The PDK used here is IHP SG13G2 with a modified .lib file: the timing, capacitance and power values were changed, while the .lef, .gds and wire RC files are unchanged. All results below are for the modified .lib, and differ from what the original PDK gives.

### src/rtl/dh_pkg.sv
`default_nettype none
// +--------------------------------------------------------------------+
// | Module : dh_pkg                                                    |
// | Brief  : Shared types and helpers for the Diffie-Hellman modular   |
// |          exponentiator (state encoding, latency function).         |
// | Rev    : 1.0  initial release                                      |
// +--------------------------------------------------------------------+
package dh_pkg;

  localparam int DH_WIDTH = 32;

  typedef enum logic [2:0] {
    S_IDLE = 3'd0,
    S_CAPT = 3'd1,
    S_RED  = 3'd2,
    S_SQR  = 3'd3,
    S_MUL  = 3'd4,
    S_FIN  = 3'd5
  } dh_state_e;

  // Cycles from accepted start to done: capture + (1 reduce + 2 per bit) multiplies + finish
  function automatic int dh_exp_lat(input int width);
    return 2 + (2 * width + 1) * (width + 1);
  endfunction

endpackage
`default_nettype wire

### src/rtl/dh_mod_mul.sv
`default_nettype none
// +--------------------------------------------------------------------+
// | Module : dh_mod_mul                                                |
// | Brief  : Interleaved (Blakley) modular multiplier, prod = a*b mod p|
// |          One issue cycle plus WIDTH iteration cycles per product.  |
// | Rev    : 1.0  initial release                                      |
// +--------------------------------------------------------------------+
module dh_mod_mul #(
  parameter int WIDTH = 32
) (
  input  logic             CLK,
  input  logic             RST,
  input  logic             start_i,
  input  logic [WIDTH-1:0] a_i,
  input  logic [WIDTH-1:0] b_i,
  input  logic [WIDTH-1:0] p_i,
  output logic             busy_o,
  output logic             done_o,
  output logic [WIDTH-1:0] prod_o
);

  localparam int CW = $clog2(WIDTH + 1);
  localparam int XW = WIDTH + 2;

  logic             busy_q;
  logic [CW-1:0]    cnt_q;
  logic [WIDTH-1:0] a_q;
  logic [XW-1:0]    b_q;
  logic [XW-1:0]    p_q;
  logic [XW-1:0]    acc_q;

  logic [XW-1:0]    w_dbl;
  logic [XW-1:0]    w_dbl_red;
  logic [XW-1:0]    w_add;
  logic [XW-1:0]    w_add_red;

  // One Blakley step: double, reduce, conditionally add b, reduce (both reductions single-subtract)
  always_comb begin
    w_dbl     = acc_q << 1;
    w_dbl_red = (w_dbl >= p_q) ? (w_dbl - p_q) : w_dbl;
    w_add     = a_q[WIDTH-1] ? (w_dbl_red + b_q) : w_dbl_red;
    w_add_red = (w_add >= p_q) ? (w_add - p_q) : w_add;
  end

  // Operand load on issue, then one multiplier bit per cycle MSB-first
  always_ff @(posedge CLK or negedge RST) begin
    if (!RST) begin
      busy_q <= 1'b0;
      cnt_q  <= '0;
      a_q    <= '0;
      b_q    <= '0;
      p_q    <= '0;
      acc_q  <= '0;
    end else if (start_i && !busy_q) begin
      busy_q <= 1'b1;
      cnt_q  <= CW'(WIDTH);
      a_q    <= a_i;
      b_q    <= {2'b00, b_i};
      p_q    <= {2'b00, p_i};
      acc_q  <= '0;
    end else if (busy_q) begin
      acc_q <= w_add_red;
      a_q   <= a_q << 1;
      cnt_q <= cnt_q - CW'(1);
      if (cnt_q == CW'(1)) begin
        busy_q <= 1'b0;
      end
    end
  end

  // Final product is presented combinationally during the last iteration cycle
  assign busy_o = busy_q;
  assign done_o = busy_q && (cnt_q == CW'(1));
  assign prod_o = w_add_red[WIDTH-1:0];

endmodule
`default_nettype wire

### src/rtl/dh_mod_exp.sv
`default_nettype none
// +--------------------------------------------------------------------+
// | Module : dh_mod_exp                                                |
// | Brief  : Constant-time modular exponentiator, base^exp mod modulus |
// |          (left-to-right square and always-multiply).               |
// | Rev    : 1.0  initial release                                      |
// +--------------------------------------------------------------------+
module dh_mod_exp
  import dh_pkg::*;
#(
  parameter int WIDTH = DH_WIDTH
) (
  input  logic             CLK,
  input  logic             RST,
  input  logic             start,
  input  logic [WIDTH-1:0] base,
  input  logic [WIDTH-1:0] exponent,
  input  logic [WIDTH-1:0] modulus,
  output logic             busy,
  output logic             done,
  output logic             err,
  output logic [WIDTH-1:0] result
);

  localparam int BW = (WIDTH > 1) ? $clog2(WIDTH) : 1;

  dh_state_e        state_q, state_d;
  logic [WIDTH-1:0] base_q, base_d;
  logic [WIDTH-1:0] exp_q, exp_d;
  logic [WIDTH-1:0] mod_q, mod_d;
  logic [WIDTH-1:0] acc_q, acc_d;
  logic [WIDTH-1:0] br_q, br_d;
  logic [BW-1:0]    bit_q, bit_d;
  logic [WIDTH-1:0] result_q, result_d;
  logic             err_q, err_d;

  logic             mul_start;
  logic [WIDTH-1:0] mul_a;
  logic [WIDTH-1:0] mul_b;
  logic             mul_busy;
  logic             mul_done;
  logic [WIDTH-1:0] mul_prod;

  dh_mod_mul #(
    .WIDTH (WIDTH)
  ) u_mul (
    .CLK     (CLK),
    .RST     (RST),
    .start_i (mul_start),
    .a_i     (mul_a),
    .b_i     (mul_b),
    .p_i     (mod_q),
    .busy_o  (mul_busy),
    .done_o  (mul_done),
    .prod_o  (mul_prod)
  );

  // State and datapath registers
  always_ff @(posedge CLK or negedge RST) begin
    if (!RST) begin
      state_q  <= S_IDLE;
      base_q   <= '0;
      exp_q    <= '0;
      mod_q    <= '0;
      acc_q    <= '0;
      br_q     <= '0;
      bit_q    <= '0;
      result_q <= '0;
      err_q    <= 1'b0;
    end else begin
      state_q  <= state_d;
      base_q   <= base_d;
      exp_q    <= exp_d;
      mod_q    <= mod_d;
      acc_q    <= acc_d;
      br_q     <= br_d;
      bit_q    <= bit_d;
      result_q <= result_d;
      err_q    <= err_d;
    end
  end

  // Sequencing: every op state issues one multiply and advances on its completion
  always_comb begin
    state_d   = state_q;
    base_d    = base_q;
    exp_d     = exp_q;
    mod_d     = mod_q;
    acc_d     = acc_q;
    br_d      = br_q;
    bit_d     = bit_q;
    result_d  = result_q;
    err_d     = err_q;
    mul_start = 1'b0;
    mul_a     = acc_q;
    mul_b     = acc_q;

    unique case (state_q)
      S_IDLE: begin
        if (start) begin
          base_d  = base;
          exp_d   = exponent;
          mod_d   = modulus;
          state_d = S_CAPT;
        end
      end

      S_CAPT: begin
        if (mod_q == '0) begin
          err_d    = 1'b1;
          result_d = '0;
          state_d  = S_FIN;
        end else begin
          err_d   = 1'b0;
          acc_d   = (mod_q == WIDTH'(1)) ? '0 : WIDTH'(1);
          bit_d   = BW'(WIDTH - 1);
          state_d = S_RED;
        end
      end

      // base*1 mod P brings an out-of-range base below the modulus
      S_RED: begin
        mul_a     = base_q;
        mul_b     = WIDTH'(1);
        mul_start = !mul_busy;
        if (mul_done) begin
          br_d    = mul_prod;
          state_d = S_SQR;
        end
      end

      S_SQR: begin
        mul_start = !mul_busy;
        if (mul_done) begin
          acc_d   = mul_prod;
          state_d = S_MUL;
        end
      end

      // Multiply always runs; only the write-back depends on the exponent bit
      S_MUL: begin
        mul_b     = br_q;
        mul_start = !mul_busy;
        if (mul_done) begin
          if (exp_q[bit_q]) begin
            acc_d = mul_prod;
          end
          if (bit_q == '0) begin
            result_d = exp_q[bit_q] ? mul_prod : acc_q;
            state_d  = S_FIN;
          end else begin
            bit_d   = bit_q - BW'(1);
            state_d = S_SQR;
          end
        end
      end

      S_FIN: begin
        state_d = S_IDLE;
      end

      default: begin
        state_d = S_IDLE;
      end
    endcase
  end

  assign busy   = (state_q != S_IDLE) && (state_q != S_FIN);
  assign done   = (state_q == S_FIN);
  assign err    = err_q;
  assign result = result_q;

endmodule
`default_nettype wire
### config.mk
export PLATFORM = ihp-sg13g2
export DESIGN_NAME = dh_mod_exp
export DESIGN_NICKNAME = d
export VERILOG_FILES = /design/src/rtl/dh_pkg.sv /design/src/rtl/dh_mod_mul.sv /design/src/rtl/dh_mod_exp.sv
export SDC_FILE = /design/constraint.sdc
export NUM_CORES = 1
export LEC_CHECK = 0
export ABC_CLOCK_PERIOD_IN_PS = 12950
export BUFFER_PORTS_ARGS = -buffer_cell sg13g2_buf_2
export CORE_MARGIN = 25
export CORE_UTILIZATION = 60
export CTS_BUF_LIST = sg13g2_buf_4
export CTS_CLUSTER_SIZE = 8
export DETAILED_ROUTE_END_ITERATION = 6
export HOLD_SLACK_MARGIN = 0.08
export LIB_FILES = /design/modified/sg13g2_stdcell_typ_1p20V_25C.lib
export PLACE_DENSITY = 0.77
export SLEW_MARGIN = 20
export SYNTH_ARGS = -nofsm -noshare
export SYNTH_HDL_FRONTEND = slang
export SYNTH_SLANG_ARGS = --single-unit
### constraint.sdc
create_clock -name CLK -period 12.95 [get_ports CLK]
set_input_delay 0 -clock CLK [delete_from_list [all_inputs] [get_ports CLK]]
set_output_delay 0 -clock CLK [all_outputs]
set_load 0.005 [all_outputs]
### ihp-sg13g2_excerpts/config.mk
# Excerpt of ihp-sg13g2/config.mk
# The design's config.mk overrides what is set with ?=.
export DONT_USE_CELLS += \
sg13g2_lgcp_1 \
sg13g2_sighold \
sg13g2_slgcp_1 \
sg13g2_dfrbp_2
export MIN_ROUTING_LAYER    ?= Metal2
export MAX_ROUTING_LAYER    ?= Metal5
### ihp-sg13g2_excerpts/tech.lef
# Excerpt of ihp-sg13g2/lef/sg13g2_tech.lef
LAYER Metal2
  TYPE ROUTING ;
  DIRECTION VERTICAL ;
  PITCH 0.48 ;
  WIDTH 0.20 ;
END Metal2
LAYER Metal3
  TYPE ROUTING ;
  DIRECTION HORIZONTAL ;
  PITCH 0.42 ;
  WIDTH 0.20 ;
END Metal3
LAYER Metal4
  TYPE ROUTING ;
  DIRECTION VERTICAL ;
  PITCH 0.48 ;
  WIDTH 0.20 ;
END Metal4
LAYER Metal5
  TYPE ROUTING ;
  DIRECTION HORIZONTAL ;
  PITCH 0.42 ;
  WIDTH 0.20 ;
END Metal5
# Excerpt of ihp-sg13g2/lef/sg13g2_stdcell.lef
SITE CoreSite
  CLASS CORE ;
  SIZE 0.48 BY 3.78 ;
END CoreSite
### ihp-sg13g2_excerpts/setRC.tcl
# Excerpt of ihp-sg13g2/setRC.tcl
# Resistance in kohm and capacitance in pF, per um of wire. Final timing uses extracted values instead.
set_layer_rc -layer Metal2 -resistance 2.53519E-03 -capacitance 1.69121E-04
set_layer_rc -layer Metal3 -resistance 1.54329E-03 -capacitance 1.82832E-04
set_layer_rc -layer Metal4 -resistance 6.31424E-04 -capacitance 1.66454E-04
set_layer_rc -layer Metal5 -resistance 6.84051E-04 -capacitance 8.57431E-05
set_wire_rc -signal -resistance 2.07259E-03 -capacitance 1.73072E-04
set_wire_rc -clock -resistance 2.48603E-03 -capacitance 1.44812E-04
### ihp-sg13g2_excerpts/modified/cells.lib
/* Modified .lib (not the original IHP SG13G2 values) */
/* Excerpt of the modified library that the flow read. It holds, for a selection of cell families,
   the type with the most total area after synthesis (run 1). Some cells of the worst setup path
   after layout (run 1) are included. Some of that path's arcs have their delay table, with only the
   index points near the path's slews and loads. Of an arc's conditions, only those that set its
   delay on the path are kept. Further tables are examples, with their first few index points only.
   Everything else is left out. */
/* /design/modified/sg13g2_stdcell_typ_1p20V_25C.lib (modified) */
library (sg13g2_stdcell_typ_1p20V_25C) {
  delay_model : table_lookup;
  capacitive_load_unit (1,pf);
  leakage_power_unit : "1pW";
  time_unit : "1ns";
  voltage_unit : "1V";
  nom_voltage : 1.2;
  power_lut_template (POWER_7x7ds1) {
    variable_1 : input_transition_time;
    variable_2 : total_output_net_capacitance;
  }
  lu_table_template (TIMING_DELAY_7x7ds1) {
    variable_1 : input_net_transition;
    variable_2 : total_output_net_capacitance;
  }
  power_lut_template (passive_POWER_7x1ds1) {
    variable_1 : input_transition_time;
  }
  cell (sg13g2_a21oi_1) {
    area : 9.072;
    cell_leakage_power : 74.41;
    pin (Y) {
      direction : "output";
      function : "!((A1*A2)+B1)";
    }
    pin (A1) {
      direction : "input";
      capacitance : 0.0036167;
    }
    pin (A2) {
      direction : "input";
      capacitance : 0.00365939;
    }
    pin (B1) {
      direction : "input";
      capacitance : 0.00345395;
    }
  }
  cell (sg13g2_a221oi_1) {
    area : 14.5152;
    pin (Y) {
      direction : "output";
      function : "!((A1*A2)+(B1*B2)+C1)";
      timing () {
        related_pin : "B2";
        timing_sense : negative_unate;
        timing_type : combinational;
        when : "(A1 * !A2 * B1 * !C1)";
        cell_rise (TIMING_DELAY_7x7ds1) {
          index_1 ("0.174, 0.3294");
          index_2 ("0.001, 0.0234, 0.039");
          values ( \
            "0.151189, 0.349767, 0.48201", \
            "0.182457, 0.399349, 0.534019" \
          );
        }
      }
    }
    pin (A1) {
      direction : "input";
      capacitance : 0.00355986;
    }
    pin (A2) {
      direction : "input";
      capacitance : 0.00360296;
    }
    pin (B1) {
      direction : "input";
      capacitance : 0.00350944;
    }
    pin (B2) {
      direction : "input";
      capacitance : 0.00362471;
    }
    pin (C1) {
      direction : "input";
      capacitance : 0.00342708;
    }
  }
  cell (sg13g2_and2_1) {
    area : 9.072;
    cell_leakage_power : 52.2918;
    pin (X) {
      direction : "output";
      function : "(A*B)";
    }
    pin (A) {
      direction : "input";
      capacitance : 0.00269511;
    }
    pin (B) {
      direction : "input";
      capacitance : 0.00268829;
    }
  }
  cell (sg13g2_and4_1) {
    area : 14.5152;
    pin (X) {
      direction : "output";
      function : "(A*B*C*D)";
      timing () {
        related_pin : "B";
        timing_sense : positive_unate;
        timing_type : combinational;
        cell_rise (TIMING_DELAY_7x7ds1) {
          index_1 ("0.0186, 0.0966");
          index_2 ("0.001, 0.0234");
          values ( \
            "0.0982389, 0.162314", \
            "0.120925, 0.18522" \
          );
        }
      }
    }
    pin (A) {
      direction : "input";
      capacitance : 0.00251196;
    }
    pin (B) {
      direction : "input";
      capacitance : 0.00264554;
    }
    pin (C) {
      direction : "input";
      capacitance : 0.00264066;
    }
    pin (D) {
      direction : "input";
      capacitance : 0.0026491;
    }
  }
  cell (sg13g2_buf_1) {
    area : 7.2576;
    cell_leakage_power : 50.7458;
    pin (X) {
      direction : "output";
      function : "A";
      timing () {
        related_pin : "A";
        timing_sense : positive_unate;
        timing_type : combinational;
        cell_rise (TIMING_DELAY_7x7ds1) {
          index_1 ("0.0186, 0.0966, 0.174, 0.3294");
          index_2 ("0.0234, 0.039, 0.0648");
          values ( \
            "0.0703421, 0.0969235, 0.1408", \
            "0.0910291, 0.117654, 0.161461", \
            "0.104175, 0.130749, 0.17463", \
            "0.123649, 0.150173, 0.193856" \
          );
        }
      }
    }
    pin (A) {
      direction : "input";
      capacitance : 0.00278397;
    }
  }
  cell (sg13g2_dfrbpq_1) {
    area : 48.9888;
    cell_leakage_power : 250.153;
    pin (Q) {
      direction : "output";
      function : "IQ";
      timing () {
        related_pin : "CLK";
        timing_sense : non_unate;
        timing_type : rising_edge;
        cell_rise (TIMING_DELAY_7x7ds1) {
          index_1 ("0.0186, 0.0966");
          index_2 ("0.001, 0.0234");
          values ( \
            "0.137555, 0.194969", \
            "0.170617, 0.228538" \
          );
        }
      }
    }
    pin (CLK) {
      direction : "input";
      capacitance : 0.00307434;
      internal_power () {
        rise_power (passive_POWER_7x1ds1) {
          index_1 ("0.0186, 0.0966");
          values ( \
            "0.0170121, 0.0164172" \
          );
        }
      }
    }
    pin (D) {
      direction : "input";
      capacitance : 0.00157578;
    }
    pin (RESET_B) {
      direction : "input";
      capacitance : 0.00564619;
    }
    ff (IQ,IQN) {
      clear : "RESET_B'";
      clocked_on : "CLK";
      next_state : "D";
    }
  }
  cell (sg13g2_inv_1) {
    area : 5.4432;
    cell_leakage_power : 39.692;
    pin (Y) {
      direction : "output";
      function : "!(A)";
      timing () {
        related_pin : "A";
        timing_sense : negative_unate;
        timing_type : combinational;
        cell_fall (TIMING_DELAY_7x7ds1) {
          index_1 ("0.0186, 0.0966, 0.174, 0.3294");
          index_2 ("0.001, 0.0234");
          values ( \
            "0.0129245, 0.0468963", \
            "0.0257947, 0.0766025", \
            "0.0327644, 0.0987318", \
            "0.0415793, 0.131846" \
          );
        }
      }
    }
    pin (A) {
      direction : "input";
      capacitance : 0.0031542;
    }
  }
  cell (sg13g2_mux2_1) {
    area : 18.144;
    cell_leakage_power : 86.2186;
    pin (X) {
      direction : "output";
      function : "(!S*A0)+(S*A1)";
      timing () {
        related_pin : "A0";
        timing_sense : positive_unate;
        timing_type : combinational;
        cell_rise (TIMING_DELAY_7x7ds1) {
          index_1 ("0.0186, 0.0966");
          index_2 ("0.001, 0.0234, 0.039");
          values ( \
            "0.0443246, 0.0839456, 0.10885", \
            "0.0642493, 0.104057, 0.129016" \
          );
        }
      }
    }
    pin (A0) {
      direction : "input";
      capacitance : 0.00258591;
    }
    pin (A1) {
      direction : "input";
      capacitance : 0.00268269;
    }
    pin (S) {
      direction : "input";
      capacitance : 0.00469679;
    }
  }
  cell (sg13g2_nand2_1) {
    area : 7.2576;
    cell_leakage_power : 57.6844;
    pin (Y) {
      direction : "output";
      function : "!(A*B)";
      internal_power () {
        related_pin : "B";
        rise_power (POWER_7x7ds1) {
          index_1 ("0.0186, 0.0966");
          index_2 ("0.001, 0.0234, 0.039");
          values ( \
            "0.00266623, 0.00286789, 0.00283415", \
            "0.00245771, 0.00268182, 0.00268893" \
          );
        }
      }
    }
    pin (A) {
      direction : "input";
      capacitance : 0.00323224;
    }
    pin (B) {
      direction : "input";
      capacitance : 0.00333549;
    }
  }
  cell (sg13g2_nand3_1) {
    area : 9.072;
    pin (Y) {
      direction : "output";
      function : "!(A*B*C)";
      timing () {
        related_pin : "B";
        timing_sense : negative_unate;
        timing_type : combinational;
        cell_fall (TIMING_DELAY_7x7ds1) {
          index_1 ("0.0186, 0.0966, 0.174, 0.3294");
          index_2 ("0.001, 0.0234");
          values ( \
            "0.0405192, 0.143369", \
            "0.0602687, 0.169529", \
            "0.073292, 0.193504", \
            "0.0908519, 0.234481" \
          );
        }
      }
    }
    pin (A) {
      direction : "input";
      capacitance : 0.00322534;
    }
    pin (B) {
      direction : "input";
      capacitance : 0.00337063;
    }
    pin (C) {
      direction : "input";
      capacitance : 0.00333667;
    }
  }
  cell (sg13g2_nor2_1) {
    area : 7.2576;
    cell_leakage_power : 58.0465;
    pin (Y) {
      direction : "output";
      function : "!(A+B)";
      timing () {
        related_pin : "B";
        timing_sense : negative_unate;
        timing_type : combinational;
        cell_fall (TIMING_DELAY_7x7ds1) {
          index_1 ("0.0186, 0.0966");
          index_2 ("0.001, 0.0234");
          values ( \
            "0.0162346, 0.054568", \
            "0.0319654, 0.0886379" \
          );
        }
      }
    }
    pin (A) {
      direction : "input";
      capacitance : 0.003588;
    }
    pin (B) {
      direction : "input";
      capacitance : 0.00344449;
    }
  }
  cell (sg13g2_o21ai_1) {
    area : 9.072;
    cell_leakage_power : 79.7832;
    pin (Y) {
      direction : "output";
      function : "!((A1+A2)*B1)";
      timing () {
        related_pin : "B1";
        timing_sense : negative_unate;
        timing_type : combinational;
        when : "(!A1 * A2)";
        cell_rise (TIMING_DELAY_7x7ds1) {
          index_1 ("0.0186, 0.0966");
          index_2 ("0.039, 0.0648, 0.108");
          values ( \
            "0.0843215, 0.130954, 0.208934", \
            "0.108368, 0.155105, 0.233215" \
          );
        }
      }
      internal_power () {
        related_pin : "B1";
        rise_power (POWER_7x7ds1) {
          index_1 ("0.0186, 0.0966, 0.174");
          index_2 ("0.001, 0.0234, 0.039");
          values ( \
            "0.0024166, 0.00314943, 0.00313855", \
            "0.00219775, 0.00281263, 0.00286824", \
            "0.00240933, 0.00260621, 0.00280078" \
          );
        }
      }
    }
    pin (A1) {
      direction : "input";
      capacitance : 0.00374242;
    }
    pin (A2) {
      direction : "input";
      capacitance : 0.00370807;
    }
    pin (B1) {
      direction : "input";
      capacitance : 0.00356269;
    }
  }
  cell (sg13g2_or2_1) {
    area : 9.072;
    cell_leakage_power : 80.4265;
    pin (X) {
      direction : "output";
      function : "(A+B)";
      timing () {
        related_pin : "A";
        timing_sense : positive_unate;
        timing_type : combinational;
        cell_rise (TIMING_DELAY_7x7ds1) {
          index_1 ("0.0186, 0.0966");
          index_2 ("0.001, 0.0234");
          values ( \
            "0.049039, 0.106437", \
            "0.0813714, 0.139224" \
          );
        }
      }
    }
    pin (A) {
      direction : "input";
      capacitance : 0.00224656;
    }
    pin (B) {
      direction : "input";
      capacitance : 0.00209038;
    }
  }
  cell (sg13g2_xnor2_1) {
    area : 14.5152;
    cell_leakage_power : 77.9068;
    pin (Y) {
      direction : "output";
      function : "!(A^B)";
      timing () {
        related_pin : "B";
        timing_sense : non_unate;
        timing_type : combinational;
        cell_rise (TIMING_DELAY_7x7ds1) {
          index_1 ("0.0966, 0.174");
          index_2 ("0.0234, 0.039");
          values ( \
            "0.13622, 0.193118", \
            "0.157813, 0.215321" \
          );
        }
      }
    }
    pin (A) {
      direction : "input";
      capacitance : 0.00477852;
    }
    pin (B) {
      direction : "input";
      capacitance : 0.00432506;
    }
  }
}
Results with the modified .lib:
; Cells and area after synthesis (run 1), for the excerpt's cell types
[synth_cells_by_type]
columns = cell_type, count, area_um2
row1 = dfrbpq_1, 337, 16509.2
row2 = o21ai_1, 329, 2984.7
row3 = nand2_1, 362, 2627.3
row4 = mux2_1, 137, 2485.7
row5 = xnor2_1, 123, 1785.4
row6 = buf_1, 224, 1625.7
row7 = a21oi_1, 152, 1378.9
row8 = nor2_1, 155, 1124.9
row9 = a221oi_1, 59, 856.4
row10 = nand3_1, 94, 852.8
row11 = inv_1, 141, 767.5
row12 = and2_1, 31, 281.2
row13 = and4_1, 17, 246.8
row14 = or2_1, 26, 235.9
row15 = types not in the excerpt (27), 609, 7369.3
row16 = all cells, 2796, 41131.7

; Slew, load and delay along the final worst setup path (run 1)
; Loads are pin plus wire capacitance. Wire resistance can move a delay away from a plain table lookup.
[layout_path_start]
kind = register to register
launch_clock_arrival_ns = 0.2600
[layout_arcs]
columns = cell_type, arc, edge_in_out, wire_delay_in_ns, in_slew_ns, fanout, output_load_pF, arc_delay_ns, out_arrival_ns
row1 = dfrbpq_1, CLK->Q, rise->rise, 0.0000, 0.0297, 4, 0.0231, 0.1988, 0.4588
row2 = buf_1, A->X, rise->rise, 0.0005, 0.0882, 6, 0.0340, 0.1066, 0.5659
row3 = nand2b_1, A_N->Y, rise->rise, 0.0002, 0.0880, 2, 0.0097, 0.0815, 0.6476
row4 = and4_1, B->X, rise->rise, 0.0001, 0.0477, 1, 0.0044, 0.1165, 0.7642
row5 = nand3_1, B->Y, rise->fall, 0.0000, 0.0335, 1, 0.0164, 0.1158, 0.8800
row6 = a21oi_2, B1->Y, fall->rise, 0.0004, 0.1188, 5, 0.0365, 0.1798, 1.0602
row7 = a221oi_1, B2->Y, rise->fall, 0.0008, 0.1729, 6, 0.0323, 0.2421, 1.3032
row8 = a221oi_1, B2->Y, fall->rise, 0.0008, 0.2110, 5, 0.0255, 0.3791, 1.6831
row9 = a22oi_1, B1->Y, rise->fall, 0.0005, 0.3603, 6, 0.0282, 0.2734, 1.9570
row10 = a221oi_1, B1->Y, fall->rise, 0.0004, 0.2082, 3, 0.0158, 0.2780, 2.2353
row11 = nand3_1, B->Y, rise->fall, 0.0002, 0.2470, 1, 0.0041, 0.0996, 2.3351
row12 = o21ai_1, B1->Y, fall->rise, 0.0000, 0.0648, 7, 0.0415, 0.1023, 2.4374
row13 = [... 14 more ...], n/a, n/a, n/a, n/a, n/a, n/a, n/a, n/a
row14 = buf_1, A->X, rise->rise, 0.0002, 0.1263, 8, 0.0354, 0.1163, 4.9056
row15 = nor2_1, B->Y, rise->fall, 0.0002, 0.0914, 2, 0.0150, 0.0655, 4.9713
row16 = a21oi_2, A2->Y, fall->rise, 0.0001, 0.0526, 3, 0.0114, 0.0904, 5.0618
row17 = buf_1, A->X, rise->rise, 0.0001, 0.0745, 8, 0.0397, 0.1126, 5.1745
row18 = buf_1, A->X, rise->rise, 0.0007, 0.1018, 5, 0.0240, 0.0928, 5.2681
row19 = buf_1, A->X, rise->rise, 0.0001, 0.0635, 7, 0.0470, 0.1215, 5.3896
row20 = buf_1, A->X, rise->rise, 0.0019, 0.1199, 7, 0.0447, 0.1309, 5.5224
row21 = nand3_1, B->Y, rise->fall, 0.0009, 0.1141, 1, 0.0129, 0.1224, 5.6457
row22 = xnor2_1, B->Y, fall->rise, 0.0002, 0.1028, 4, 0.0328, 0.1719, 5.8178
row23 = inv_1, A->Y, rise->fall, 0.0004, 0.1873, 1, 0.0038, 0.0420, 5.8602
row24 = a22oi_1, B1->Y, fall->rise, 0.0000, 0.0296, 1, 0.0056, 0.0852, 5.9455
row25 = inv_1, A->Y, rise->fall, 0.0001, 0.0850, 1, 0.0034, 0.0292, 5.9747
[layout_path_end]
arrival_ns = 5.9747
required_ns = 13.1091
slack_ns = 7.1344

Results with the modified .lib:
==> run metrics, run 1 <==
max-cap viol count=0; Worst-path clk slew=0.03 ns; worst path required time=13.11 ns; Initial Util=0.6129; Worst R2R Setup Slack=7.13 ns; H-tree levels=3; most common cell after layout, fill and taps aside=nand2_1; WL per Instance=31.85 um; Final Setup Violations=0; post-synthesis sequential area ratio=0.4014; DRT Wirelength=100500 um; FP Rows=68; Ports=134; tap cells=0; total gr overflow=0; Max FO, Critical Path=8; vias in the first global route=21370; Tmin final=5.816 ns; Worst setup EP type=register; Multi-input gate area=0.02122 mm^2; number of max-fanout violations in the final report=0; Post-Syn Area=0.04113 mm^2; Syn Inst Count=2796; CTS Buffer Depth=3; Mapped Nets=2895; Final Hold Violating Endpoints=0; Fmax=0.1720 GHz; post-CTS setup buffers=0; Post-DP HPWL=73250 um; startpoint types=register; via count=22300; Netlist cell types=41; post-CTS sizing=0; Tcrit/Tclk final=0.4491; Filler cells=3068; Num CTS Buffers=63; Synth Register Bits=337; clk_skew=0.01939 ns; antenna cells=0; first-pass GRT wire length=153700 um; antenna viol nets, final=0; Fin Setup TNS=0 ns; largest net degree at the start of global routing=9; CP arrival=5.97 ns; initial antenna violation count=0; status=finished, final reports clean; GRT Total Usage=0.1319; critical path class=reg -> reg; root buf cell=buf_4; YS warnings=1; Slew @ Worst Pin=0.5254 ns; worst skew pair latency=0.27 ns; routability cong.=0.5374; Buffers on Ports=133; Critical Path Start=u_mul.p_q[21]$_DFFE_PN0P_; fin nets=3217; # clock sinks=337; HP Class=in -> async; register area=0.01651 mm^2; Reg-to-Reg Start=u_mul.p_q[21]$_DFFE_PN0P_; vias per inst=7.069; Critical R2R Capture=u_mul.acc_q[14]$_DFFE_PN0P_; Core ar.=0.06712 mm^2; RSZ-0062 raised after global routing=no; drt drc=0; relative slew slack=0.7905; Post-Syn Area per Cell=14.71 um^2; First-pass DRT Iterations=5; DIE AREA=0.09724 mm^2; most frequent cells in the layout=nand2_1 (362), dfrbpq_1 (337), o21ai_1 (329); r2r worst-path depth=37; Max Transition Viols Final=0; fraction of layout cells with a size suffix above 1=0.08339; CP max stage delay=0.38 ns; Die Ht=311.8 um; 1st-iter DRT viols=1949; Layout area overhead=11.26%; chip width=311.8 um; Crit-path slowest cell=a221oi_1; TritonCTS clock tree=done
==> layout make-up <==
| class | instances | share of cell area |
|---|---|---|
| Inverter | 144 | 0.01725 |
| Clock inverter | 36 | 0.005590 |
| Sequential cell | 337 | 0.3607 |
| Timing Repair Buffer | 558 | 0.1322 |
| Clock buffer | 65 | 0.02062 |
| Multi-Input combinational cell | 2014 | 0.4636 |
==> per-layer routing <==
layer / share of wire / wire [um] / up-vias / track usage
Metal4: 0.076 / 7593 / 12 / 0.01058
Metal3: 0.43 / 43660 / 1199 / 0.2026
Metal5: 0.0011 / 113 / - / 0.0002803
Metal2: 0.49 / 49090 / 10550 / 0.3278
Metal1: - / - / 10540 / -
==> logic make-up after synthesis <==
family | after synthesis | share of synthesized area
flops | 337 | 0.4014
simple gates | 1023 | 0.2193
xor+xnor | 163 | 0.05752
compound gates | 679 | 0.1674
buf+inv | 445 | 0.08284
mux | 149 | 0.07155
==> worst max-delay path, delay by kind of cell (launching register included) <==
family	cells	cell delay, ns
AO/OA/AOI/OAI	14	2.72
XOR/XNOR	1	0.17
AND/OR/NAND/NOR	14	1.87
buffers and inverters	8	0.75
flip-flops	1	0.20
==> stage by stage <==
step                setup slack [ns]  hold slack [ns]    util  instances  cell area (um^2)
CTS                            7.425          0.08217  0.6814       3152             45730
floorplan                      8.869          0.08466       -       2796             41130
finish                         7.134           0.1331  0.6819       3154             45770
global route                   6.829           0.1001  0.6819       3154             45770
global placement               7.717           0.1212  0.6168       2859             41400
detailed placement             7.440           0.1218  0.6168       2859             41400
==> flip-flops by register name, indices dropped and copies added, names as in the netlist, 3 cells and up <==
| name | count |
|---|---|
| u_mul.a_q | 32 |
| acc_q | 32 |
| result | 32 |
| u_mul.cnt_q | 6 |
| exp_q | 32 |
| state_q | 3 |
| base_q | 32 |
| u_mul.acc_q | 33 |
| mod_q | 32 |
| bit_q | 5 |
| br_q | 32 |
| u_mul.p_q | 32 |
| u_mul.b_q | 32 |
==> Yosys cell counts <==
cell type,instances,area (um^2)
nand2_1,362,2627
dfrbpq_1,337,16510
o21ai_1,329,2985
buf_1,224,1626
nor2_1,155,1125
a21oi_1,152,1379
inv_1,141,767.5
mux2_1,137,2486
xnor2_1,123,1785
nand3_1,94,852.8
nand2b_1,75,680.4
a22oi_1,68,737.7
a221oi_1,59,856.4
a21o_1,57,723.9
nor3_1,55,499.0
nand4_1,49,533.4
buf_2,42,381.0
xor2_1,40,580.6
nor2b_1,39,353.8
nor4_1,32,348.4
and2_1,31,281.2
buf_4,26,377.4
or2_1,26,235.9
nand3b_1,22,279.4
and4_1,17,246.8
and3_1,16,203.2
a21oi_2,13,188.7
mux4_1,12,457.2
or3_1,12,152.4
nor4_2,11,239.5
or4_1,9,130.6
buf_8,8,188.7
nand2_2,5,54.43
nor3_2,4,65.32
inv_2,3,21.77
nor2_2,3,32.66
nor2b_2,3,38.10
nand2b_2,2,29.03
a21o_2,1,14.52
and3_2,1,12.70
buf_16,1,45.36
==> worst max path at each step <==
stage	to	slack, ns	cells past startpoint
after floorplan	acc_q[0]$_DFFE_PN0P_	8.87	42
after global placement	result[11]$_DFFE_PN0P_	7.72	37
after detailed placement	result[11]$_DFFE_PN0P_	7.44	37
after CTS	result[11]$_DFFE_PN0P_	7.43	37
after global routing	u_mul.acc_q[14]$_DFFE_PN0P_	6.83	37
final	u_mul.acc_q[14]$_DFFE_PN0P_	7.13	37
==> what timing repair did <==
action                                  4_1_cts  5_1_grt
endpoints found under the setup margin        0        0
endpoints found under the hold margin       121        2
hold buffers                                192        2
Power of run 1 is left out: the tool's default activity adds up to more than one toggle a clock period on the data nets, which glitch-free logic cannot reach.
==> run 2, diff against run 1 <==
Settings changed: ABC_CLOCK_PERIOD_IN_PS 12950 to 5200, CORE_UTILIZATION 60 to 57.
Clock period 12.95 ns to 5.2 ns, I/O delays scaled along.
Results with the modified .lib:
==> run 2 against run 1 <==
  * Via count is 2.4% higher
  * Final cell count up 2.2%
  * Global-route usage fell by 0.24 points
  * Non-clock buffer count rose by 71
  * Utilization down 2.8 points
  * Wire length up 3.4%
  * Sequential share of layout area fell by 0.44 points
  * Cell area is 1.2% higher
  * Clock skew about the same
  * Worst setup slack got worse by 6.9 ns
  * Register-to-register slack got worse by 6.9 ns
  * First-iteration DRC count up 6.6%
  * Highest routed layer unchanged
==> run metrics, run 2 (synthesis results as in run 1) <==
initial antenna violation count=0; relative slew slack=0.7664; Metal2 WL=49670 um; routability cong.=0.5544; most frequent cells in the layout=nand2_1 (362), dfrbpq_1 (337), o21ai_1 (329); Metal4 WL=9339 um; largest register by flop count=u_mul.acc_q; Post-Place Cells=2916; GRT Total Usage=0.1295; DIE AREA=0.1015 mm^2; clk_skew=0.01952 ns; Layout area overhead=12.65%; Num CTS Buffers=60; max FFs per register=33; H-tree levels=3; Critical Path Most Common Cell=buf_1; Fin Setup TNS=0 ns; Buffers on Ports=133; CP arrival=5.11 ns; Max Used Layer=Metal5; WL per Instance=32.25 um; vias per inst=7.083; root buf cell=buf_4; DRT Wirelength=103900 um; Metal3 routed WL=44490 um; largest net degree at the start of global routing=9; HP Class=reg -> reg; critical path class=reg -> reg; Final Hold Violating Endpoints=0; Ports=134; Slew @ Worst Pin=0.5857 ns; status=finished, final reports clean; Core ar.=0.07087 mm^2; TritonCTS clock tree=done; fin nets=3285; Worst-path clk slew=0.04 ns; chip width=318.6 um; Fmax=0.2008 GHz; CP max stage delay=0.25 ns; CTS Buffer Depth=3; antenna cells=0; Max FO, Critical Path=8; Worst setup EP type=register; Initial Util=0.5804; total gr overflow=0; most common cell after layout, fill and taps aside=nand2_1; worst skew pair latency=0.27 ns; worst path required time=5.33 ns; First-pass DRT Iterations=5; startpoint types=register; max-cap viol count=0; Final Setup Violations=0; via count=22820; Non-Filler Instances=3222; Die Ht=318.6 um; Crit-path slowest cell=or4_1; FP Rows=70; first-pass GRT wire length=156800 um; drt drc=0; fraction of layout cells with a size suffix above 1=0.08814; Hold Slack=0.2284 ns; antenna viol nets, final=0; vias in the first global route=21680; # clock sinks=337; 1st-iter DRT viols=2078; Final Util=0.6538; number of max-fanout violations in the final report=0; Tcrit/Tclk final=0.9578; Post-DP HPWL=75200 um; tap cells=0; Tmin final=4.981 ns; Max Transition Viols Final=0
-- run 2: cell count changes in the layout (fill, tap and decap cells not counted) --
cell      previous run  this run
nor4_1              32        30
nand2b_2             2         3
nand2b_1            75        74
nor3_1              55        54
nor4_2              11        13
buf_1              231       282
buf_2              133       149
inv_4                7         3
nor3_2               4         5
buf_4               65        69
inv_2               15        16
-- run 2: worst paths after layout --
path,end,slack (ns),startpoint,depth (start not counted)
setup reg to reg,acc_q[0]$_DFFE_PN0P_,0.22,u_mul.p_q[21]$_DFFE_PN0P_,40
min in group asynchronous,u_mul.acc_q[29]$_DFFE_PN0P_,0.24,RST,3
hold / removal,br_q[25]$_DFFE_PN0P_,0.23,br_q[25]$_DFFE_PN0P_,2
setup / recovery,acc_q[0]$_DFFE_PN0P_,0.22,u_mul.p_q[21]$_DFFE_PN0P_,40
hold reg to reg,br_q[25]$_DFFE_PN0P_,0.23,br_q[25]$_DFFE_PN0P_,2
max in group asynchronous,u_mul.b_q[14]$_DFFE_PN0P_,3.89,RST,10
-- run 2: critical path, delay by kind of cell (launching register included) --
family | cells | cell delay, ns
compound gates | 15 | 1.97
simple gates | 16 | 1.81
buf+inv | 8 | 0.71
flops | 1 | 0.20
xor+xnor | 1 | 0.16
-- run 2: what timing repair did --
item                                   CTS  global route
hold buffers                           188             6
resized for setup                        0             4
endpoints found under the hold margin  107             6
setup buffers                            0            14
setup endpoints to repair                0           128
-- run 2: stage by stage --
| step | cell area, um^2 | setup WS (ns) |
|---|---|---|
| 2_1_floorplan | 41130 | 1.119 |
| 3_3_place_gp | 41860 | 0.3849 |
| 3_5_place_dp | 41860 | 0.1674 |
| 4_1_cts | 46090 | 0.1238 |
| 5_1_grt | 46340 | -0.02162 |
| 6_report | 46340 | 0.2195 |
-- run 2: routing by layer --
metal | global-route usage | vias up
Metal1 | - | 10680
Metal2 | 0.3250 | 10720
Metal3 | 0.1942 | 1387
Metal4 | 0.01205 | 42
Metal5 | 0.001172 | -
-- run 2: layout make-up --
type / instances / area [um^2]
Clock buffer: 65 / 943.5
Clock inverter: 33 / 219.5
Fill cell: 3371 / 24530
Inverter: 144 / 789.3
Multi-Input combinational cell: 2014 / 21250
Sequential cell: 337 / 16510
Timing Repair Buffer: 629 / 6624
Power of run 2 is left out for the same reason.
